This design was run with a modified .lib file in place of the original IHP SG13G2 PDK's. Gate delays, capacitances and power were changed (see the excerpt below), so these are not the results of the original IHP SG13G2. The PDK's .lef, .gds and wire RC files are unchanged.

**src/rtl/fpaddsub_if.sv**
```systemverilog
// fpaddsub_if: operand/result stream bundle for fpaddsub_pipe.
// The master drives operands and result backpressure; the slave is the adder.
interface fpaddsub_if #(
    parameter int EXP_W = 8,
    parameter int MAN_W = 23
);
    localparam int W = 1 + EXP_W + MAN_W;
    logic         in_valid;
    logic         in_ready;
    logic [W-1:0] a;
    logic [W-1:0] b;
    logic         op;
    logic         out_valid;
    logic         out_ready;
    logic [W-1:0] s;
    logic [3:0]   flags;
    modport master (output in_valid, a, b, op, out_ready, input in_ready, out_valid, s, flags);
    modport slave  (input in_valid, a, b, op, out_ready, output in_ready, out_valid, s, flags);
endinterface

```
**src/rtl/fpaddsub_pipe.sv**
```systemverilog
// fpaddsub_pipe: three-stage IEEE-754 adder/subtractor, round-to-nearest-even, denormals flushed.
// Stages: unpack/align, magnitude add, normalise/round; the whole pipe stalls as one unit.
module fpaddsub_pipe #(
    parameter int EXP_W = 8,
    parameter int MAN_W = 23
) (
    input logic       clk,
    input logic       reset,
    fpaddsub_if.slave io
);
    localparam int W    = 1 + EXP_W + MAN_W;
    localparam int M    = MAN_W + 1;
    localparam int AW   = MAN_W + 4;
    localparam int SW   = MAN_W + 5;
    localparam int LZW  = $clog2(SW);
    localparam int EMAX = (1 << EXP_W) - 1;
    localparam logic [W-1:0] QNAN = {1'b0, {EXP_W{1'b1}}, 1'b1, {(MAN_W-1){1'b0}}};

    typedef struct packed {
        logic             sign;
        logic             sub;
        logic [EXP_W-1:0] exp;
        logic [M-1:0]     ml;
        logic [AW-1:0]    ms;
        logic             spec;
        logic             spec_inv;
        logic [W-1:0]     spec_res;
    } s1_t;

    typedef struct packed {
        logic             sign;
        logic             zsign;
        logic [EXP_W-1:0] exp;
        logic [SW-1:0]    sum;
        logic             spec;
        logic             spec_inv;
        logic [W-1:0]     spec_res;
    } s2_t;

    logic         adv;
    logic         v1_q, v2_q, ov_q;
    s1_t          s1_q, s1_d;
    s2_t          s2_q, s2_d;
    logic [W-1:0] s_q, s_d;
    logic [3:0]   f_q, f_d;

    assign adv          = !ov_q || io.out_ready;
    assign io.in_ready  = adv;
    assign io.out_valid = ov_q;
    assign io.s         = s_q;
    assign io.flags     = f_q;

    logic             sa, sb, a_zero, b_zero, a_inf, b_inf, a_nan, b_nan, b_gt, inf_sub;
    logic [EXP_W-1:0] ea, eb, diff;
    logic [M-1:0]     ma, mb, msm;
    logic [AW-1:0]    ms_ext, shifted;

    always_comb begin
        sa      = io.a[W-1];
        sb      = io.b[W-1] ^ io.op;
        ea      = io.a[W-2:MAN_W];
        eb      = io.b[W-2:MAN_W];
        a_zero  = ea == '0;
        b_zero  = eb == '0;
        a_inf   = &ea && io.a[MAN_W-1:0] == '0;
        b_inf   = &eb && io.b[MAN_W-1:0] == '0;
        a_nan   = &ea && io.a[MAN_W-1:0] != '0;
        b_nan   = &eb && io.b[MAN_W-1:0] != '0;
        inf_sub = a_inf && b_inf && sa != sb;
        ma      = a_zero ? '0 : {1'b1, io.a[MAN_W-1:0]};
        mb      = b_zero ? '0 : {1'b1, io.b[MAN_W-1:0]};
        b_gt    = {eb, mb} > {ea, ma};
        msm     = b_gt ? ma : mb;
        diff    = b_gt ? eb - ea : ea - eb;
        ms_ext  = {msm, 3'b000};
        shifted = ms_ext >> diff;
        s1_d.sign     = b_gt ? sb : sa;
        s1_d.sub      = sa ^ sb;
        s1_d.exp      = b_gt ? eb : ea;
        s1_d.ml       = b_gt ? mb : ma;
        s1_d.ms       = (int'(diff) >= MAN_W + 3) ? {{(AW-1){1'b0}}, |msm}
                      : {shifted[AW-1:1], shifted[0] | |(ms_ext & ~({AW{1'b1}} << diff))};
        s1_d.spec     = a_nan || b_nan || a_inf || b_inf;
        s1_d.spec_inv = (a_nan && !io.a[MAN_W-1]) || (b_nan && !io.b[MAN_W-1]) || inf_sub;
        s1_d.spec_res = (a_nan || b_nan || inf_sub) ? QNAN
                      : {a_inf ? sa : sb, {EXP_W{1'b1}}, {MAN_W{1'b0}}};
    end

    // Larger magnitude is always first, so the difference cannot go negative.
    always_comb begin
        s2_d.sign     = s1_q.sign;
        s2_d.zsign    = s1_q.sign && !s1_q.sub;
        s2_d.exp      = s1_q.exp;
        s2_d.sum      = s1_q.sub ? {1'b0, s1_q.ml, 3'b000} - {1'b0, s1_q.ms}
                                 : {1'b0, s1_q.ml, 3'b000} + {1'b0, s1_q.ms};
        s2_d.spec     = s1_q.spec;
        s2_d.spec_inv = s1_q.spec_inv;
        s2_d.spec_res = s1_q.spec_res;
    end

    logic [LZW-1:0] lz;
    logic [AW-1:0]  norm;
    logic [M:0]     mant_r;
    logic           rup;
    int             e_n, e_r;

    always_comb begin
        lz = '0;
        for (int i = 0; i < SW - 1; i++)
            if (s2_q.sum[i]) lz = LZW'(SW - 2 - i);
        norm   = s2_q.sum[SW-1] ? {s2_q.sum[SW-1:2], |s2_q.sum[1:0]} : s2_q.sum[SW-2:0] << lz;
        e_n    = s2_q.sum[SW-1] ? int'(s2_q.exp) + 1 : int'(s2_q.exp) - int'(lz);
        rup    = norm[2] && (norm[1] || norm[0] || norm[3]);
        mant_r = {1'b0, norm[AW-1:3]} + {{M{1'b0}}, rup};
        e_r    = e_n + int'(mant_r[M]);
        s_d    = s2_q.spec ? s2_q.spec_res
               : s2_q.sum == '0 ? {s2_q.zsign, {(W-1){1'b0}}}
               : e_r >= EMAX ? {s2_q.sign, {EXP_W{1'b1}}, {MAN_W{1'b0}}}
               : e_r <= 0 ? {s2_q.sign, {(W-1){1'b0}}}
               : {s2_q.sign, e_r[EXP_W-1:0], mant_r[M] ? mant_r[MAN_W:1] : mant_r[MAN_W-1:0]};
        f_d    = s2_q.spec ? {s2_q.spec_inv, 3'b000}
               : s2_q.sum == '0 ? 4'b0000
               : e_r >= EMAX ? 4'b0101
               : e_r <= 0 ? 4'b0011
               : {3'b000, |norm[2:0]};
    end

    always_ff @(posedge clk or negedge reset) begin
        if (!reset) begin
            v1_q <= 1'b0;
            v2_q <= 1'b0;
            ov_q <= 1'b0;
            s1_q <= '0;
            s2_q <= '0;
            s_q  <= '0;
            f_q  <= '0;
        end else if (adv) begin
            v1_q <= io.in_valid;
            v2_q <= v1_q;
            ov_q <= v2_q;
            s1_q <= s1_d;
            s2_q <= s2_d;
            s_q  <= s_d;
            f_q  <= f_d;
        end
    end
endmodule

```
**src/flat_wrapper.sv**
```systemverilog
// flat-port wrapper written by rule: the top's interface ports become plain ports
module fpaddsub_pipe_flat 
#(
    parameter int EXP_W = 8,
    parameter int MAN_W = 23
)
  (clk, reset, io_in_valid, io_a, io_b, io_op, io_out_ready, io_in_ready, io_out_valid, io_s, io_flags);
  fpaddsub_if #(.EXP_W(EXP_W), .MAN_W(MAN_W)) io_i ();
  input logic clk;
  input logic reset;
  input wire logic [$bits(io_i.in_valid)-1:0] io_in_valid;
  input wire logic [$bits(io_i.a)-1:0] io_a;
  input wire logic [$bits(io_i.b)-1:0] io_b;
  input wire logic [$bits(io_i.op)-1:0] io_op;
  input wire logic [$bits(io_i.out_ready)-1:0] io_out_ready;
  output wire logic [$bits(io_i.in_ready)-1:0] io_in_ready;
  output wire logic [$bits(io_i.out_valid)-1:0] io_out_valid;
  output wire logic [$bits(io_i.s)-1:0] io_s;
  output wire logic [$bits(io_i.flags)-1:0] io_flags;
  assign io_i.in_valid = io_in_valid;
  assign io_i.a = io_a;
  assign io_i.b = io_b;
  assign io_i.op = io_op;
  assign io_i.out_ready = io_out_ready;
  assign io_in_ready = io_i.in_ready;
  assign io_out_valid = io_i.out_valid;
  assign io_s = io_i.s;
  assign io_flags = io_i.flags;
  fpaddsub_pipe #(.EXP_W(EXP_W), .MAN_W(MAN_W)) u_core (.clk(clk), .reset(reset), .io(io_i));
endmodule
```
**config.mk**
```make
export PLATFORM = ihp-sg13g2
export DESIGN_NAME = fpaddsub_pipe_flat
export DESIGN_NICKNAME = d
export VERILOG_FILES = /design/src/rtl/fpaddsub_if.sv /design/src/rtl/fpaddsub_pipe.sv /design/src/flat_wrapper.sv
export SDC_FILE = /design/constraint.sdc
export NUM_CORES = 1
export LEC_CHECK = 0
export BUFFER_PORTS_ARGS = -buffer_cell sg13g2_buf_4
export CORE_MARGIN = 20
export CORE_UTILIZATION = 51
export CTS_CLUSTER_SIZE = 6
export DETAILED_ROUTE_END_ITERATION = 10
export GPL_ROUTABILITY_DRIVEN = 0
export HOLD_SLACK_MARGIN = 0.08
export LIB_FILES = /design/modified/sg13g2_stdcell_typ_1p20V_25C.lib
export PLACE_DENSITY = 0.78
export SYNTH_ARGS = -nofsm -noshare
export SYNTH_HDL_FRONTEND = slang
export SYNTH_SLANG_ARGS = --single-unit
```
**constraint.sdc**
```tcl
create_clock -name clk -period 6.35 [get_ports clk]
set_input_delay 1.27 -clock clk [delete_from_list [all_inputs] [get_ports clk]]
set_output_delay 1.27 -clock clk [all_outputs]
set_load 0.01 [all_outputs]
```
**ihp-sg13g2_excerpts/config.mk**
```make
# Some lines of ihp-sg13g2/config.mk
# A value set with ?= is a default, which the design's own settings replace.
export DONT_USE_CELLS += \
sg13g2_lgcp_1 \
sg13g2_sighold \
sg13g2_slgcp_1 \
sg13g2_dfrbp_2
export CORE_MARGIN ?= 17.5
export PLACE_DENSITY ?= 0.65
export MIN_ROUTING_LAYER    ?= Metal2
export MAX_ROUTING_LAYER    ?= Metal5
```
**ihp-sg13g2_excerpts/tech.lef**
```lef
# Some lines of ihp-sg13g2/lef/sg13g2_tech.lef
LAYER Metal2
  TYPE ROUTING ;
  DIRECTION VERTICAL ;
  PITCH 0.48 ;
  WIDTH 0.20 ;
END Metal2
LAYER Metal3
  TYPE ROUTING ;
  DIRECTION HORIZONTAL ;
  PITCH 0.42 ;
  WIDTH 0.20 ;
END Metal3
LAYER Metal4
  TYPE ROUTING ;
  DIRECTION VERTICAL ;
  PITCH 0.48 ;
  WIDTH 0.20 ;
END Metal4
LAYER Metal5
  TYPE ROUTING ;
  DIRECTION HORIZONTAL ;
  PITCH 0.42 ;
  WIDTH 0.20 ;
END Metal5
# Some lines of ihp-sg13g2/lef/sg13g2_stdcell.lef
SITE CoreSite
  CLASS CORE ;
  SIZE 0.48 BY 3.78 ;
END CoreSite
```
**ihp-sg13g2_excerpts/setRC.tcl**
```tcl
# Some lines of ihp-sg13g2/setRC.tcl
# kohm/um and pF/um, for estimates until the routed wires are extracted.
set_layer_rc -layer Metal2 -resistance 2.53519E-03 -capacitance 1.69121E-04
set_layer_rc -layer Metal3 -resistance 1.54329E-03 -capacitance 1.82832E-04
set_layer_rc -layer Metal4 -resistance 6.31424E-04 -capacitance 1.66454E-04
set_layer_rc -layer Metal5 -resistance 6.84051E-04 -capacitance 8.57431E-05
set_wire_rc -signal -resistance 2.07259E-03 -capacitance 1.73072E-04
set_wire_rc -clock -resistance 2.48603E-03 -capacitance 1.44812E-04
```
**ihp-sg13g2_excerpts/modified/cells.lib**
```liberty
/* modified .lib: these are not the original PDK's values */
/* An excerpt, not the whole library; the values are the modified ones that the flow read. It holds,
   for a selection of cell families, the type with the most instances after synthesis of the first
   run. Some cells of the worst setup path after layout of the first run are included. Delay tables
   are given for some arcs of that path, cut to the rows and columns near its slews and loads. Of an
   arc's conditions, only those that set its delay on the path are kept. The other tables are
   samples, cut to their first index points. Everything else is left out. */
/* /design/modified/sg13g2_stdcell_typ_1p20V_25C.lib (modified) */
library (sg13g2_stdcell_typ_1p20V_25C) {
  delay_model : table_lookup;
  capacitive_load_unit (1,pf);
  leakage_power_unit : "1pW";
  time_unit : "1ns";
  voltage_unit : "1V";
  nom_voltage : 1.2;
  power_lut_template (POWER_7x7ds1) {
    variable_1 : input_transition_time;
    variable_2 : total_output_net_capacitance;
  }
  lu_table_template (TIMING_DELAY_7x7ds1) {
    variable_1 : input_net_transition;
    variable_2 : total_output_net_capacitance;
  }
  power_lut_template (passive_POWER_7x1ds1) {
    variable_1 : input_transition_time;
  }
  cell (sg13g2_a21o_1) {
    area : 12.7008;
    pin (X) {
      direction : "output";
      function : "((A1*A2)+B1)";
      max_capacitance : 0.3;
      timing () {
        related_pin : "A1";
        timing_sense : positive_unate;
        timing_type : combinational;
        when : "!B1";
        cell_rise (TIMING_DELAY_7x7ds1) {
          index_1 ("0.0966, 0.174, 0.3294");
          index_2 ("0.001, 0.0234, 0.039");
          values ( \
            "0.106145, 0.170588, 0.21062", \
            "0.129281, 0.194745, 0.234809", \
            "0.163359, 0.230068, 0.270311" \
          );
        }
      }
    }
    pin (A1) {
      direction : "input";
      capacitance : 0.00328827;
      rise_capacitance : 0.00327908;
      fall_capacitance : 0.00329748;
    }
    pin (A2) {
      direction : "input";
      capacitance : 0.00339688;
      rise_capacitance : 0.00345018;
      fall_capacitance : 0.00334357;
    }
    pin (B1) {
      direction : "input";
      capacitance : 0.00318427;
      rise_capacitance : 0.00326211;
      fall_capacitance : 0.00310645;
    }
  }
  cell (sg13g2_a21oi_1) {
    area : 9.072;
    cell_leakage_power : 138.517;
    pin (Y) {
      direction : "output";
      function : "!((A1*A2)+B1)";
      max_capacitance : 0.3;
    }
    pin (A1) {
      direction : "input";
      capacitance : 0.00364684;
      rise_capacitance : 0.00361296;
      fall_capacitance : 0.00368072;
    }
    pin (A2) {
      direction : "input";
      capacitance : 0.00368988;
      rise_capacitance : 0.00374594;
      fall_capacitance : 0.00363382;
    }
    pin (B1) {
      direction : "input";
      capacitance : 0.00348273;
      rise_capacitance : 0.00356805;
      fall_capacitance : 0.00339743;
    }
  }
  cell (sg13g2_and2_1) {
    area : 9.072;
    cell_leakage_power : 176.141;
    pin (X) {
      direction : "output";
      function : "(A*B)";
      max_capacitance : 0.3;
    }
    pin (A) {
      direction : "input";
      capacitance : 0.00274596;
      rise_capacitance : 0.00274792;
      fall_capacitance : 0.002744;
    }
    pin (B) {
      direction : "input";
      capacitance : 0.00273901;
      rise_capacitance : 0.00279666;
      fall_capacitance : 0.00268136;
    }
  }
  cell (sg13g2_and4_1) {
    area : 14.5152;
    pin (X) {
      direction : "output";
      function : "(A*B*C*D)";
      max_capacitance : 0.3;
      timing () {
        related_pin : "D";
        timing_sense : positive_unate;
        timing_type : combinational;
        cell_rise (TIMING_DELAY_7x7ds1) {
          index_1 ("0.0186, 0.0966");
          index_2 ("0.0234, 0.039, 0.0648");
          values ( \
            "0.29817, 0.359176, 0.456168", \
            "0.336136, 0.396972, 0.494154" \
          );
        }
      }
    }
    pin (A) {
      direction : "input";
      capacitance : 0.00255935;
      rise_capacitance : 0.00254491;
      fall_capacitance : 0.00257379;
    }
    pin (B) {
      direction : "input";
      capacitance : 0.00269545;
      rise_capacitance : 0.00273268;
      fall_capacitance : 0.00265821;
    }
    pin (C) {
      direction : "input";
      capacitance : 0.00269049;
      rise_capacitance : 0.00273777;
      fall_capacitance : 0.0026432;
    }
    pin (D) {
      direction : "input";
      capacitance : 0.00269908;
      rise_capacitance : 0.00275656;
      fall_capacitance : 0.00264159;
    }
  }
  cell (sg13g2_buf_1) {
    area : 7.2576;
    cell_leakage_power : 90.4599;
    pin (X) {
      direction : "output";
      function : "A";
      max_capacitance : 0.3;
    }
    pin (A) {
      direction : "input";
      capacitance : 0.00321401;
      rise_capacitance : 0.00325568;
      fall_capacitance : 0.00317235;
    }
  }
  cell (sg13g2_buf_4) {
    area : 14.5152;
    pin (X) {
      direction : "output";
      function : "A";
      max_capacitance : 1.2;
      timing () {
        related_pin : "A";
        timing_sense : positive_unate;
        timing_type : combinational;
        cell_rise (TIMING_DELAY_7x7ds1) {
          index_1 ("0.3294, 0.6408");
          index_2 ("0.001, 0.0936");
          values ( \
            "0.165554, 0.240876", \
            "0.222854, 0.305819" \
          );
        }
      }
    }
    pin (A) {
      direction : "input";
      capacitance : 0.00525705;
      rise_capacitance : 0.00548006;
      fall_capacitance : 0.00503406;
    }
  }
  cell (sg13g2_dfrbpq_1) {
    area : 48.9888;
    cell_leakage_power : 571.778;
    pin (Q) {
      direction : "output";
      function : "IQ";
      max_capacitance : 0.3;
      timing () {
        related_pin : "CLK";
        timing_sense : non_unate;
        timing_type : rising_edge;
        cell_rise (TIMING_DELAY_7x7ds1) {
          index_1 ("0.0186, 0.0966");
          index_2 ("0.001, 0.0234, 0.039");
          values ( \
            "0.212584, 0.301316, 0.360226", \
            "0.263681, 0.353195, 0.412262" \
          );
        }
      }
    }
    pin (CLK) {
      direction : "input";
      capacitance : 0.0034898;
      rise_capacitance : 0.00374138;
      fall_capacitance : 0.00319628;
      internal_power () {
        rise_power (passive_POWER_7x1ds1) {
          index_1 ("0.0186, 0.0966, 0.174");
          values ( \
            "0.0117096, 0.0113001, 0.0113281" \
          );
        }
      }
    }
    pin (D) {
      direction : "input";
      capacitance : 0.00178872;
      rise_capacitance : 0.00177601;
      fall_capacitance : 0.00180145;
    }
    pin (RESET_B) {
      direction : "input";
      capacitance : 0.00640919;
      rise_capacitance : 0.0064217;
      fall_capacitance : 0.00639876;
    }
    ff (IQ,IQN) {
      clear : "RESET_B'";
      clocked_on : "CLK";
      next_state : "D";
    }
  }
  cell (sg13g2_inv_1) {
    area : 5.4432;
    cell_leakage_power : 73.7137;
    pin (Y) {
      direction : "output";
      function : "!(A)";
      max_capacitance : 0.3;
      timing () {
        related_pin : "A";
        timing_sense : negative_unate;
        timing_type : combinational;
        cell_fall (TIMING_DELAY_7x7ds1) {
          index_1 ("0.0186, 0.0966, 0.174, 0.3294");
          index_2 ("0.001, 0.0234, 0.039");
          values ( \
            "0.0244571, 0.0887423, 0.131128", \
            "0.0488116, 0.144955, 0.191243", \
            "0.0620004, 0.186831, 0.241292", \
            "0.0786808, 0.249493, 0.319748" \
          );
        }
      }
    }
    pin (A) {
      direction : "input";
      capacitance : 0.00312552;
      rise_capacitance : 0.00318193;
      fall_capacitance : 0.00306912;
    }
  }
  cell (sg13g2_mux2_1) {
    area : 18.144;
    cell_leakage_power : 192.144;
    pin (X) {
      direction : "output";
      function : "(!S*A0)+(S*A1)";
      max_capacitance : 0.3;
      timing () {
        related_pin : "S";
        timing_sense : positive_unate;
        timing_type : combinational;
        when : "(!A0 * A1)";
        cell_rise (TIMING_DELAY_7x7ds1) {
          index_1 ("0.174, 0.3294");
          index_2 ("0.001, 0.0234, 0.039");
          values ( \
            "0.131246, 0.199383, 0.241514", \
            "0.164461, 0.234925, 0.277164" \
          );
        }
      }
      internal_power () {
        related_pin : "S";
        rise_power (POWER_7x7ds1) {
          index_1 ("0.0186, 0.0966, 0.174");
          index_2 ("0.001, 0.0234");
          values ( \
            "0.0125259, 0.0130512", \
            "0.0123999, 0.0128985", \
            "0.0123568, 0.0127577" \
          );
        }
      }
    }
    pin (A0) {
      direction : "input";
      capacitance : 0.00275274;
      rise_capacitance : 0.00279478;
      fall_capacitance : 0.0027107;
    }
    pin (A1) {
      direction : "input";
      capacitance : 0.00285576;
      rise_capacitance : 0.00289763;
      fall_capacitance : 0.0028139;
    }
    pin (S) {
      direction : "input";
      capacitance : 0.00499981;
      rise_capacitance : 0.00504562;
      fall_capacitance : 0.00495399;
    }
  }
  cell (sg13g2_nand2_1) {
    area : 7.2576;
    cell_leakage_power : 82.0581;
    pin (Y) {
      direction : "output";
      function : "!(A*B)";
      max_capacitance : 0.3;
    }
    pin (A) {
      direction : "input";
      capacitance : 0.00380943;
      rise_capacitance : 0.00386448;
      fall_capacitance : 0.00375437;
    }
    pin (B) {
      direction : "input";
      capacitance : 0.00393112;
      rise_capacitance : 0.00408676;
      fall_capacitance : 0.00377546;
    }
  }
  cell (sg13g2_nand4_1) {
    area : 10.8864;
    pin (Y) {
      direction : "output";
      function : "!(A*B*C*D)";
      max_capacitance : 0.3;
      timing () {
        related_pin : "D";
        timing_sense : negative_unate;
        timing_type : combinational;
        cell_fall (TIMING_DELAY_7x7ds1) {
          index_1 ("0.0966, 0.174, 0.3294");
          index_2 ("0.001, 0.0234");
          values ( \
            "0.0924749, 0.246487", \
            "0.107525, 0.266421", \
            "0.129616, 0.300913" \
          );
        }
      }
    }
    pin (A) {
      direction : "input";
      capacitance : 0.00378976;
      rise_capacitance : 0.00383126;
      fall_capacitance : 0.00374825;
    }
    pin (B) {
      direction : "input";
      capacitance : 0.00397365;
      rise_capacitance : 0.00410121;
      fall_capacitance : 0.00384607;
    }
    pin (C) {
      direction : "input";
      capacitance : 0.00399837;
      rise_capacitance : 0.00414271;
      fall_capacitance : 0.00385403;
    }
    pin (D) {
      direction : "input";
      capacitance : 0.00395913;
      rise_capacitance : 0.00412008;
      fall_capacitance : 0.00379819;
    }
  }
  cell (sg13g2_nor2_1) {
    area : 7.2576;
    cell_leakage_power : 86.2404;
    pin (Y) {
      direction : "output";
      function : "!(A+B)";
      max_capacitance : 0.3;
    }
    pin (A) {
      direction : "input";
      capacitance : 0.00386166;
      rise_capacitance : 0.00382547;
      fall_capacitance : 0.00389786;
    }
    pin (B) {
      direction : "input";
      capacitance : 0.00370721;
      rise_capacitance : 0.00380082;
      fall_capacitance : 0.00361358;
    }
  }
  cell (sg13g2_nor4_2) {
    area : 21.7728;
    pin (Y) {
      direction : "output";
      function : "!(A+B+C+D)";
      max_capacitance : 0.6;
      timing () {
        related_pin : "C";
        timing_sense : negative_unate;
        timing_type : combinational;
        cell_rise (TIMING_DELAY_7x7ds1) {
          index_1 ("0.174, 0.3294, 0.6408");
          index_2 ("0.001, 0.0468");
          values ( \
            "0.0969992, 0.308519", \
            "0.113891, 0.344937", \
            "0.136263, 0.410858" \
          );
        }
      }
    }
    pin (A) {
      direction : "input";
      capacitance : 0.00731378;
      rise_capacitance : 0.00722928;
      fall_capacitance : 0.00739826;
    }
    pin (B) {
      direction : "input";
      capacitance : 0.00726079;
      rise_capacitance : 0.00723876;
      fall_capacitance : 0.00728281;
    }
    pin (C) {
      direction : "input";
      capacitance : 0.00720352;
      rise_capacitance : 0.00723919;
      fall_capacitance : 0.00716784;
    }
    pin (D) {
      direction : "input";
      capacitance : 0.00702814;
      rise_capacitance : 0.00726272;
      fall_capacitance : 0.00679356;
    }
  }
  cell (sg13g2_o21ai_1) {
    area : 9.072;
    cell_leakage_power : 124.107;
    pin (Y) {
      direction : "output";
      function : "!((A1+A2)*B1)";
      max_capacitance : 0.3;
      timing () {
        related_pin : "A2";
        timing_sense : negative_unate;
        timing_type : combinational;
        cell_rise (TIMING_DELAY_7x7ds1) {
          index_1 ("0.0186, 0.0966");
          index_2 ("0.001, 0.0234");
          values ( \
            "0.0777835, 0.287764", \
            "0.116904, 0.335149" \
          );
        }
      }
      internal_power () {
        related_pin : "B1";
        rise_power (POWER_7x7ds1) {
          index_1 ("0.0186, 0.0966, 0.174");
          index_2 ("0.001, 0.0234");
          values ( \
            "0.00214041, 0.00278949", \
            "0.00194658, 0.00249118", \
            "0.00213398, 0.00230836" \
          );
        }
      }
    }
    pin (A1) {
      direction : "input";
      capacitance : 0.00384357;
      rise_capacitance : 0.00394917;
      fall_capacitance : 0.00373797;
    }
    pin (A2) {
      direction : "input";
      capacitance : 0.00380828;
      rise_capacitance : 0.0040214;
      fall_capacitance : 0.00359517;
    }
    pin (B1) {
      direction : "input";
      capacitance : 0.00365898;
      rise_capacitance : 0.00376157;
      fall_capacitance : 0.00355639;
    }
  }
  cell (sg13g2_or2_1) {
    area : 9.072;
    cell_leakage_power : 126.385;
    pin (X) {
      direction : "output";
      function : "(A+B)";
      max_capacitance : 0.3;
      timing () {
        related_pin : "A";
        timing_sense : positive_unate;
        timing_type : combinational;
        cell_rise (TIMING_DELAY_7x7ds1) {
          index_1 ("0.0186, 0.0966, 0.174");
          index_2 ("0.001, 0.0234");
          values ( \
            "0.0563667, 0.122341", \
            "0.0935304, 0.160028", \
            "0.117497, 0.184864" \
          );
        }
      }
    }
    pin (A) {
      direction : "input";
      capacitance : 0.00316;
      rise_capacitance : 0.0031479;
      fall_capacitance : 0.00317208;
    }
    pin (B) {
      direction : "input";
      capacitance : 0.00294031;
      rise_capacitance : 0.00300667;
      fall_capacitance : 0.00287395;
    }
  }
  cell (sg13g2_xnor2_1) {
    area : 14.5152;
    cell_leakage_power : 196.715;
    pin (Y) {
      direction : "output";
      function : "!(A^B)";
      max_capacitance : 0.3;
      timing () {
        related_pin : "A";
        timing_sense : non_unate;
        timing_type : combinational;
        cell_rise (TIMING_DELAY_7x7ds1) {
          index_1 ("0.0186, 0.0966, 0.174");
          index_2 ("0.001, 0.0234");
          values ( \
            "0.041885, 0.14354", \
            "0.0630921, 0.168309", \
            "0.0762663, 0.189703" \
          );
        }
      }
    }
    pin (A) {
      direction : "input";
      capacitance : 0.00680237;
      rise_capacitance : 0.00684253;
      fall_capacitance : 0.00676221;
    }
    pin (B) {
      direction : "input";
      capacitance : 0.00615686;
      rise_capacitance : 0.00618263;
      fall_capacitance : 0.00613108;
    }
  }
}
```
(results with the modified .lib)
Cells and area after synthesis of the first run, for the excerpt's cell types
{"cell_type": "o21ai_1", "count": 261, "area_um2": 2367.8}
{"cell_type": "nand2_1", "count": 246, "area_um2": 1785.4}
{"cell_type": "nor2_1", "count": 225, "area_um2": 1633.0}
{"cell_type": "a21oi_1", "count": 196, "area_um2": 1778.1}
{"cell_type": "buf_1", "count": 192, "area_um2": 1393.5}
{"cell_type": "mux2_1", "count": 156, "area_um2": 2830.5}
{"cell_type": "dfrbpq_1", "count": 148, "area_um2": 7250.3}
{"cell_type": "inv_1", "count": 109, "area_um2": 593.3}
{"cell_type": "a21o_1", "count": 75, "area_um2": 952.6}
{"cell_type": "and2_1", "count": 73, "area_um2": 662.3}
{"cell_type": "xnor2_1", "count": 50, "area_um2": 725.8}
{"cell_type": "nand4_1", "count": 35, "area_um2": 381.0}
{"cell_type": "or2_1", "count": 32, "area_um2": 290.3}
{"cell_type": "buf_4", "count": 18, "area_um2": 261.3}
{"cell_type": "and4_1", "count": 5, "area_um2": 72.6}
{"cell_type": "nor4_2", "count": 2, "area_um2": 43.5}
{"cell_type": "types not in the excerpt (19)", "count": 569, "area_um2": 6538.2}
{"cell_type": "all cells", "count": 2392, "area_um2": 29559.3}

Slew, load and delay along the final worst setup path of the first run
Loads are pin plus wire capacitance. Wire resistance can move a delay away from a plain table lookup.
{"block": "layout_path_start", "path_type": "reg-to-reg", "launch_clock_arrival_ns": 0.3857}
{"cell_type": "dfrbpq_1", "arc": "CLK->Q", "edge_in_out": "rise->rise", "input_wire_delay_ns": 0.0000, "input_slew_ns": 0.0250, "fanout": 4, "load_pF": 0.0297, "arc_delay_ns": 0.3290}
{"cell_type": "buf_1", "arc": "A->X", "edge_in_out": "rise->rise", "input_wire_delay_ns": 0.0008, "input_slew_ns": 0.1715, "fanout": 6, "load_pF": 0.0345, "arc_delay_ns": 0.1786}
{"cell_type": "inv_1", "arc": "A->Y", "edge_in_out": "rise->fall", "input_wire_delay_ns": 0.0004, "input_slew_ns": 0.1306, "fanout": 2, "load_pF": 0.0202, "arc_delay_ns": 0.1474}
{"cell_type": "o21ai_1", "arc": "B1->Y", "edge_in_out": "fall->rise", "input_wire_delay_ns": 0.0001, "input_slew_ns": 0.1174, "fanout": 1, "load_pF": 0.0051, "arc_delay_ns": 0.0961}
{"cell_type": "a21oi_1", "arc": "A2->Y", "edge_in_out": "rise->fall", "input_wire_delay_ns": 0.0000, "input_slew_ns": 0.1444, "fanout": 1, "load_pF": 0.0055, "arc_delay_ns": 0.0970}
{"cell_type": "o21ai_1", "arc": "A2->Y", "edge_in_out": "fall->rise", "input_wire_delay_ns": 0.0000, "input_slew_ns": 0.0582, "fanout": 2, "load_pF": 0.0124, "arc_delay_ns": 0.2067}
{"cell_type": "and4_1", "arc": "A->X", "edge_in_out": "rise->rise", "input_wire_delay_ns": 0.0002, "input_slew_ns": 0.2137, "fanout": 8, "load_pF": 0.0410, "arc_delay_ns": 0.4209}
{"cell_type": "buf_1", "arc": "A->X", "edge_in_out": "rise->rise", "input_wire_delay_ns": 0.0005, "input_slew_ns": 0.2462, "fanout": 6, "load_pF": 0.0446, "arc_delay_ns": 0.2177}
{"cell_type": "buf_1", "arc": "A->X", "edge_in_out": "rise->rise", "input_wire_delay_ns": 0.0003, "input_slew_ns": 0.1666, "fanout": 8, "load_pF": 0.0497, "arc_delay_ns": 0.2150}
{"cell_type": "mux2_1", "arc": "S->X", "edge_in_out": "rise->rise", "input_wire_delay_ns": 0.0007, "input_slew_ns": 0.1845, "fanout": 3, "load_pF": 0.0290, "arc_delay_ns": 0.2164}
{"cell_type": "a21oi_1", "arc": "B1->Y", "edge_in_out": "rise->fall", "input_wire_delay_ns": 0.0005, "input_slew_ns": 0.1218, "fanout": 2, "load_pF": 0.0113, "arc_delay_ns": 0.0785}
{"cell_type": "nor3_1", "arc": "B->Y", "edge_in_out": "fall->rise", "input_wire_delay_ns": 0.0001, "input_slew_ns": 0.0946, "fanout": 2, "load_pF": 0.0091, "arc_delay_ns": 0.1249}
{"cell_type": "a21o_1", "arc": "A2->X", "edge_in_out": "rise->rise", "input_wire_delay_ns": 0.0001, "input_slew_ns": 0.1118, "fanout": 2, "load_pF": 0.0084, "arc_delay_ns": 0.1329}
{"cell_type": "and4_1", "arc": "D->X", "edge_in_out": "rise->rise", "input_wire_delay_ns": 0.0000, "input_slew_ns": 0.0439, "fanout": 7, "load_pF": 0.0406, "arc_delay_ns": 0.3769}
{"cell_type": "nand4_1", "arc": "B->Y", "edge_in_out": "rise->fall", "input_wire_delay_ns": 0.0012, "input_slew_ns": 0.2405, "fanout": 4, "load_pF": 0.0275, "arc_delay_ns": 0.3128}
{"cell_type": "nor4_2", "arc": "C->Y", "edge_in_out": "fall->rise", "input_wire_delay_ns": 0.0004, "input_slew_ns": 0.2840, "fanout": 5, "load_pF": 0.0351, "arc_delay_ns": 0.2762}
{"cell_type": "nand4_1", "arc": "D->Y", "edge_in_out": "rise->fall", "input_wire_delay_ns": 0.0010, "input_slew_ns": 0.2646, "fanout": 2, "load_pF": 0.0150, "arc_delay_ns": 0.2243}
{"cell_type": "nand2_2", "arc": "B->Y", "edge_in_out": "fall->rise", "input_wire_delay_ns": 0.0002, "input_slew_ns": 0.1770, "fanout": 5, "load_pF": 0.0247, "arc_delay_ns": 0.0995}
{"cell_type": "o21ai_1", "arc": "A1->Y", "edge_in_out": "rise->fall", "input_wire_delay_ns": 0.0002, "input_slew_ns": 0.0944, "fanout": 2, "load_pF": 0.0112, "arc_delay_ns": 0.1584}
{"cell_type": "a221oi_1", "arc": "B1->Y", "edge_in_out": "fall->rise", "input_wire_delay_ns": 0.0000, "input_slew_ns": 0.1150, "fanout": 8, "load_pF": 0.0429, "arc_delay_ns": 0.4586}
{"cell_type": "buf_4", "arc": "A->X", "edge_in_out": "rise->rise", "input_wire_delay_ns": 0.0014, "input_slew_ns": 0.5299, "fanout": 7, "load_pF": 0.0308, "arc_delay_ns": 0.2281}
{"cell_type": "buf_1", "arc": "A->X", "edge_in_out": "rise->rise", "input_wire_delay_ns": 0.0005, "input_slew_ns": 0.0582, "fanout": 8, "load_pF": 0.0377, "arc_delay_ns": 0.1529}
{"cell_type": "a21o_1", "arc": "A1->X", "edge_in_out": "rise->rise", "input_wire_delay_ns": 0.0010, "input_slew_ns": 0.1414, "fanout": 1, "load_pF": 0.0041, "arc_delay_ns": 0.1284}
{"block": "layout_path_end", "t_arrival_ns": 5.2725, "t_required_ns": 6.5652, "slack_ns": 1.2927}

(results with the modified .lib)
==> impl_metrics.ini, run 1 <==
[floorplan]
start_util_pct = 52.5
die_area_mm2 = 0.0788
dieHeight_um = 281
rows = 62
io_pins = 107
well_tap_count = 0
design.core.area_mm2 = 0.0564
die_x_um = 281

[setup_path]
end_kind = flop
worst-path-buf-inv = 6
required_ns = 6.57
path_cells = buf_1 > inv_1 > o21ai_1 > a21oi_1 > o21ai_1 > and4_1 > buf_1 > buf_1 > mux2_1 > a21oi_1 > nor3_1 > a21o_1 > and4_1 > nand4_1 > nor4_2 > nand4_1 > nand2_2 > o21ai_1 > a221oi_1 > buf_4 > buf_1 > a21o_1
startpoint_type = flop
critPathSlowestCell = a221oi_1
cp-startpoint = u_core.s2_q[52]$_DFFE_PN0P_
crit_type = reg -> reg
cp_max_fo = 8
critPathMaxStageDelay_ns = 0.46
regToRegStartpoint = u_core.s2_q[52]$_DFFE_PN0P_
crit_family = simple AND/OR/NAND/NOR gates
crit_top_cell = buf_1
arrival_ns = 5.27

[routing]
firstDrtPassIters = 7
vias_per_cell = 7.21
drt_wl_total_mm = 71.9
dr.first_iter.drc_count = 1526
via_count = 17900
ant_nets = 0
wl_per_cell_um = 29.0
drc_errors = 0

[clock_tree]
hold_buffers = 0
h-tree-depth = 5
post_cts_resized = 0
clock-root-buffer = buf_8
cts_tree = done
cts_setup_buffers = 0
clk_path_buf_depth = 3
clkSinkCount = 148
clk_pin_slew_ns = 0.03
clock_latency_ns = 0.39
cts_buffers = 49

[hold_path]
min_from = u_core.v2_q$_DFFE_PN0P_
hold_path_class = reg -> reg

[logic_synthesis]
syn_area_mm2 = 0.0296
synth_xor_area_share_pct = 3.93
synth_compound_area_share_pct = 22.4
syn_avg_cell_area_um2 = 12.4
yosysWarnings = 1
netlist_top_cells_area = dfrbpq_1 25%, mux2_1 9.6%, o21ai_1 8.0%
synth_top_cell_area_share_pct = 24.5
yosysSeqAreaShare_pct = 24.5
yosys.area_share.simple_pct = 27.5
yosysUniqueCellTypes = 35
synth_comb_area_leader = simple AND/OR/NAND/NOR gates
syn_inst = 2392
post_synth_mux_area_share_pct = 11.3
synth_fp_nets = 2461
synth_top_cell_by_area = dfrbpq_1
ys_seq_elements = 148

[status]
status = complete, but fails checks
violations = fanout limit

[placement]
dpl_cell_area_mm2 = 0.0301
dpl.hpwl_mm = 57.6
port_buffers = 106

[layout]
nNetsFinal = 2541
num_antenna_cells = 0
regArea_mm2 = 0.00725
stdcell_area_mm2 = 0.0317
multi_input_area_mm2 = 0.0192
area_delta_synth_final_pct = 7.37
most-common-layout-cells = 261 x o21ai_1, 246 x nand2_1, 225 x nor2_1, 204 x buf_1, 196 x a21oi_1
mostFrequentLayoutCell = o21ai_1
drive_gt1_share_pct = 7.21
fill_cells = 3187

[timing]
drv_fanout = 1
fin_crit_ns = 5.06
clock.fmax_mhz = 198
setup_viol = 0
tns_ns = 0
clock_skew_ns = 0.0159
report.final.slew_viol_count = 0
tightest_slew_ns = 0.530
slew_headroom_pct = 78.9
fin_crit_sh_pct = 79.6
rsz0062_at_grt = false
final_hold_viol_count = 0

[job]
drv_cap = 0

[pwr]
pwr-share-seq_pct = 33.5
peakVddDrop_v = 0.00480
clkPwrFrac_pct = 25.8
pwr-share-comb_pct = 40.7
switching_power_mw = 1.97
swShare_pct = 33.2
leakage_nw = 2080
power_mw = 5.94
p_per_area_mw_per_mm2 = 187
power.internal_mw = 3.96

[grt]
antenna_found_initial = 0
grt_pass1_wl_mm = 113
track_usage_pct = 11.8
grt_max_degree = 17
grt.overflow.total = 0
grt_pass1_vias = 17100
logic make-up (layout without fill, tap and decap cells):
group           Yosys count  count (layout)
flops                   148             148
mux                     171             171
simple gates            946             946
xor+xnor                 80              80
buf+inv                 392             482
compound gates          655             655
layout make-up:
class	count	share of cell area [%]
Multi-Input combinational cell	1852	60.6
Sequential cell	148	22.8
Timing Repair Buffer	311	9.56
Clock buffer	61	5.08
Inverter	110	1.89
per-layer routing:
metal,wire length (µm),GRT usage (%)
Metal2,32600,28.0
Metal3,32600,19.1
Metal4,6400,1.20
Metal5,353,0.137
worst paths after layout:
| kind | end | slack, ns | cells past startpoint |
|---|---|---|---|
| max in group asynchronous | u_core.s2_q[67]$_DFFE_PN0P_ | 3.92 | 6 |
| setup reg to reg | u_core.io.s[0]$_DFFE_PN0P_ | 1.29 | 22 |
| min in group asynchronous | u_core.s2_q[58]$_DFFE_PN0P_ | 1.16 | 1 |
| setup / recovery | u_core.io.s[0]$_DFFE_PN0P_ | 1.29 | 22 |
| hold reg to reg | u_core.io.out_valid$_DFFE_PN0P_ | 0.37 | 1 |
| hold / removal | u_core.io.out_valid$_DFFE_PN0P_ | 0.37 | 1 |
cells in the mapped netlist:
cell type	count
a22oi_1	73
nor2b_1	38
inv_1	109
and2_1	73
o21ai_1	261
and4_2	2
a21o_1	75
nand4_1	35
inv_2	1
nor3_1	72
or2_1	32
buf_2	61
nor4_1	40
xnor2_1	50
mux2_1	156
or3_1	14
nand3_1	72
nor4_2	2
nand3b_1	4
nand2_1	246
nor2_1	225
mux4_1	11
buf_4	18
buf_1	192
xor2_1	30
mux2_2	4
nand2_2	2
and4_1	5
and3_1	16
a221oi_1	50
or4_1	14
nand2b_1	54
a21oi_1	196
buf_8	11
dfrbpq_1	148
flip-flops by register name (all words and copies together) (netlist names):
| register | cells |
|---|---|
| u_core.s1_q | 66 |
| u_core.s2_q | 43 |
| u_core.io.s | 32 |
| u_core.io.flags | 4 |
| u_core.io.out_valid | 1 |
| u_core.v1_q | 1 |
| u_core.v2_q | 1 |
through the flow:
| stage | setup WS (ns) | util (%) | std cells | hold slack (ns) |
|---|---|---|---|---|
| finish | 1.29 | 56.3 | 2482 | 0.365 |
| global route | 0.904 | 56.3 | 2482 | 0.382 |
| CTS | 1.43 | 56.3 | 2482 | 0.375 |
| detailed placement | 1.40 | 53.5 | 2421 | 0.353 |
| global placement | 1.51 | 53.5 | 2421 | 0.344 |
| floorplan | 2.09 | - | 2392 | 0.330 |
power by group through the flow:
stage	combinational [mW]	clock [mW]	sequential (mW)
2_1_floorplan	1.98	0	1.84
4_1_cts	2.39	1.53	1.99
5_1_grt	2.60	1.58	2.02
6_report	2.42	1.53	1.99
3_3_place_gp	2.32	0	1.99
3_5_place_dp	2.37	0	1.99
No activity file was read; power rests on OpenSTA's default activity.
==> run 2: changes to the inputs <==
==> constraint.sdc (replaced) <==
create_clock -name clk -period 5.25 [get_ports clk]
set_input_delay 1.05 -clock clk [delete_from_list [all_inputs] [get_ports clk]]
set_output_delay 1.05 -clock clk [all_outputs]
set_load 0.01 [all_outputs]
(results with the modified .lib)
==> impl_metrics.ini, run 2 (synthesized netlist as in run 1, its figures left out) <==
[layout]
nNetsFinal = 2543
fill_cells = 3187
area_delta_synth_final_pct = 7.47
top_register = u_core.s1_q
layout.cells.non_filler = 2484
drive_gt1_share_pct = 7.33
largest_register_ffs = 66
most-common-layout-cells = 261 x o21ai_1, 246 x nand2_1, 225 x nor2_1, 203 x buf_1, 196 x a21oi_1
mostFrequentLayoutCell = o21ai_1
num_antenna_cells = 0

[status]
status = complete, but fails checks
violations = fanout limit

[timing]
report.final.slew_viol_count = 0
tightest_slew_ns = 0.551
slew_headroom_pct = 78.0
clock.fmax_mhz = 208
drv_fanout = 1
setup_viol = 0
tns_ns = 0
clock_skew_ns = 0.0115
fin_crit_sh_pct = 91.6
holdWs_ns = 0.355
layout_setup_ws_ns = 0.443
rsz0062_at_grt = false
final_hold_viol_count = 0
fin_crit_ns = 4.81

[pwr]
power_mw = 7.17
p_per_area_mw_per_mm2 = 226
peakVddDrop_v = 0.00472
leakage_nw = 2090

[routing]
via_count = 18100
dr.first_iter.drc_count = 2000
drc_errors = 0
ant_nets = 0
firstDrtPassIters = 5
wl_per_cell_um = 29.0
vias_per_cell = 7.29
drt_wl_total_mm = 71.9

[setup_path]
required_ns = 5.47
reg2regPathDepth = 19
startpoint_type = flop
crit_type = reg -> reg
end_kind = flop
arrival_ns = 5.03
cp_max_fo = 8

[clock_tree]
clkSinkCount = 148
clock-root-buffer = buf_8
post_cts_resized = 0
clk_path_buf_depth = 3
cts_tree = done
cts_buffers = 49
h-tree-depth = 5
cts_setup_buffers = 0
clock_latency_ns = 0.38
hold_buffers = 0
clk_pin_slew_ns = 0.02

[job]
drv_cap = 0

[grt]
grtUsagemetal2_pct = 28.0
grt_pass1_wl_mm = 112
grt.metal3_usage_pct = 19.0
grt_max_degree = 17
antenna_found_initial = 0
grt_util_metal4_pct = 1.07
top_usage_layer = Metal2
grt_pass1_vias = 17000
track_usage_pct = 11.8
grt.overflow.total = 0

[floorplan]
design.core.area_mm2 = 0.0564
die_area_mm2 = 0.0788
dieHeight_um = 281
die_x_um = 281
well_tap_count = 0
rows = 62
io_pins = 107
start_util_pct = 52.5

[placement]
dpl.hpwl_mm = 57.8
dp.cells = 2423
dp_slack_ns = 0.556
port_buffers = 106

[hold_path]
hold_path_class = reg -> reg
hold_path_depth = 1
-- run 2: cell types whose count changed in the layout (fill, tap and decap cells not counted), sizes merged --
| cell | previous run | this run |
|---|---|---|
| buf | 372 | 374 |
-- run 2: worst paths after layout --
path	from	end	slack, ns
worst min-delay path	u_core.s1_q[30]$_DFFE_PN0P_	u_core.s1_q[30]$_DFFE_PN0P_	0.35
worst max register to register	u_core.s2_q[58]$_DFFE_PN0P_	u_core.io.s[4]$_DFFE_PN0P_	0.44
max in group asynchronous	reset	u_core.s1_q[65]$_DFFE_PN0P_	3.19
worst max-delay path	u_core.s2_q[58]$_DFFE_PN0P_	u_core.io.s[4]$_DFFE_PN0P_	0.44
min in group asynchronous	reset	u_core.io.s[9]$_DFFE_PN0P_	0.90
worst min register to register	u_core.s1_q[30]$_DFFE_PN0P_	u_core.s1_q[30]$_DFFE_PN0P_	0.35
-- run 2: cell type report --
cell class	instances	area, µm²	share of cell area (%)
multi-input cells	1852	19200	60.6
flip-flops and latches	148	7250	22.8
repair buffers	313	3060	9.64
clock buffers	61	1610	5.08
inverters	110	601	1.89
-- run 2: power by group --
group,switching [mW],internal (mW)
combinational,1.57,1.37
sequential,0.276,2.12
clock,0.524,1.31
total,2.37,4.80
-- run 2: per-stage QoR --
step | cell area [µm²] | util [%]
global placement | 30200 | 53.5
global route | 31800 | 56.4
detailed placement | 30200 | 53.5
finish | 31800 | 56.4
CTS | 31800 | 56.4
floorplan | 29600 | -
-- run 2: routing by layer --
metal | share of wire, % | wire length (µm) | up-vias
Metal1 | - | - | 8584
Metal2 | 45 | 32000 | 8274
Metal3 | 45 | 32400 | 1197
Metal4 | 9.9 | 7110 | 57
Metal5 | 0.51 | 368 | -
-- run 2: critical path: stages, from the launching register on --
cell and delay (ns):
dfrbpq_1 0.35, or3_1 0.22, nor4_1 0.25, and3_1 0.25
o21ai_1 0.16, and4_1 0.31, mux2_2 0.21, and4_2 0.31
o21ai_1 0.16, a22oi_1 0.12, and4_1 0.41, nand4_1 0.36
nor4_2 0.31, nand4_1 0.25, nand2_2 0.11, o21ai_1 0.17
a221oi_1 0.18, buf_1 0.19, buf_1 0.18, a21o_1 0.13
==> run 3: changes to the inputs <==
--- a/config.mk
+++ b/config.mk
@@ -14,6 +14,7 @@
 export HOLD_SLACK_MARGIN = 0.08
 export LIB_FILES = /design/modified/sg13g2_stdcell_typ_1p20V_25C.lib
 export PLACE_DENSITY = 0.78
+export REMOVE_ABC_BUFFERS = 1
 export SYNTH_ARGS = -nofsm -noshare
 export SYNTH_HDL_FRONTEND = slang
 export SYNTH_SLANG_ARGS = --single-unit
(results with the modified .lib)
==> impl_metrics.ini, run 3 (synthesized netlist as in run 1, its figures left out) <==
[placement]
port_buffers = 106
dp_slack_ns = 0.498
dpl.hpwl_mm = 57.4

[setup_path]
path_cells = inv_2 > o21ai_1 > a21oi_1 > o21ai_1 > and4_1 > buf_1 > buf_1 > nand2_1 > o21ai_1 > a22oi_1 > a22oi_1 > and4_1 > nand4_1 > nor4_1 > xnor2_1 > nand4_1 > o21ai_1 > o21ai_1 > buf_1 > a22oi_1
critPathSlowestCell = and4_1
end_kind = flop
crit_type = reg -> reg
crit_family = simple AND/OR/NAND/NOR gates
arrival_ns = 4.82
crit_top_cell = o21ai_1
required_ns = 5.45
worstSetupPathDepth = 20
worst-path-buf-inv = 4
reg2regPathDepth = 20
critPathMaxStageDelay_ns = 0.45
cp_max_fo = 8
startpoint_type = flop

[floorplan]
die_area_mm2 = 0.0788
start_util_pct = 52.5
well_tap_count = 0
rows = 62
dieHeight_um = 281
design.core.area_mm2 = 0.0564
die_x_um = 281
io_pins = 107

[timing]
tightest_slew_ns = 0.491
rsz0062_at_grt = false
holdWs_ns = 0.352
clock.fmax_mhz = 217
clock_skew_ns = 0.0104
layout_setup_ws_ns = 0.634
fin_crit_ns = 4.62
final_hold_viol_count = 0
slew_headroom_pct = 80.4
setup_viol = 0
tns_ns = 0
drv_fanout = 1
report.final.slew_viol_count = 0
fin_crit_sh_pct = 87.9

[pwr]
peakVddDrop_v = 0.00774
p_per_area_mw_per_mm2 = 224
leakage_nw = 2080
power_mw = 7.12

[layout]
num_antenna_cells = 0
utilization_pct = 56.4
most-common-layout-cells = 261 x o21ai_1, 246 x nand2_1, 225 x nor2_1, 204 x buf_1, 196 x a21oi_1
nNetsFinal = 2544
mostFrequentLayoutCell = o21ai_1
drive_gt1_share_pct = 7.32
top_register = u_core.s1_q
area_delta_synth_final_pct = 7.44
largest_register_ffs = 66

[hold_path]
hold_path_class = reg -> reg
hold_path_depth = 1

[clock_tree]
cts_tree = done
clk_path_buf_depth = 3
hold_buffers = 0
clock_latency_ns = 0.38
cts_buffers = 49
clock-root-buffer = buf_8
cts_setup_buffers = 0
post_cts_resized = 0
clk_pin_slew_ns = 0.02
clkSinkCount = 148
h-tree-depth = 5

[grt]
grt.overflow.total = 0
grt_pass1_wl_mm = 110
grt_pass1_vias = 16800
grt_max_degree = 17
antenna_found_initial = 0
track_usage_pct = 11.5

[routing]
dr.first_iter.drc_count = 1499
drt_wl_total_mm = 70.5
wl_metal2_mm = 33.1
wl_per_cell_um = 28.4
drc_errors = 0
vias_per_cell = 7.23
dr_wl_metal3_mm = 30.6
firstDrtPassIters = 5
wl_metal4_mm = 6.71
ant_nets = 0
via_count = 18000

[status]
violations = fanout limit
status = complete, but fails checks

[job]
drv_cap = 0
run 3: final cells by class:
| cell class | instances | area [µm²] |
|---|---|---|
| Fill cell | 3181 | 24600 |
| Multi-Input combinational cell | 1852 | 19200 |
| Sequential cell | 148 | 7250 |
| Timing Repair Buffer | 314 | 3060 |
| Clock buffer | 61 | 1610 |
| Inverter | 110 | 601 |
run 3: stage by stage:
stage	area (µm²)	std cells
6_report	31800	2485
5_1_grt	31800	2485
4_1_cts	31800	2485
3_5_place_dp	30100	2424
3_3_place_gp	30100	2424
2_1_floorplan	27100	2110
run 3: metal layers:
metal   global-route usage [%]  up-vias  part of all wire [%]
Metal1                       -     8597                     -
Metal2                    28.9     8267                    47
Metal3                    17.6     1085                    43
Metal4                   0.968       16                   9.5
Metal5                       0        -                  0.11
run 3: power by group:
| part | switching (mW) | internal [mW] | total, mW |
|---|---|---|---|
| clock network | 0.503 | 1.31 | 1.82 |
| registers | 0.275 | 2.12 | 2.39 |
| logic | 1.54 | 1.37 | 2.91 |
| total | 2.32 | 4.80 | 7.12 |
run 3: final timing paths:
path | from | slack [ns] | endpoint
max in group asynchronous | reset | 3.06 | u_core.s1_q[78]$_DFFE_PN0P_
worst min-delay path | u_core.v2_q$_DFFE_PN0P_ | 0.35 | u_core.io.out_valid$_DFFE_PN0P_
min in group asynchronous | reset | 0.91 | u_core.io.s[29]$_DFFE_PN0P_
worst max register to register | u_core.s2_q[38]$_DFFE_PN0P_ | 0.63 | u_core.io.s[24]$_DFFE_PN0P_
worst max-delay path | u_core.s2_q[38]$_DFFE_PN0P_ | 0.63 | u_core.io.s[24]$_DFFE_PN0P_
worst min register to register | u_core.v2_q$_DFFE_PN0P_ | 0.35 | u_core.io.out_valid$_DFFE_PN0P_
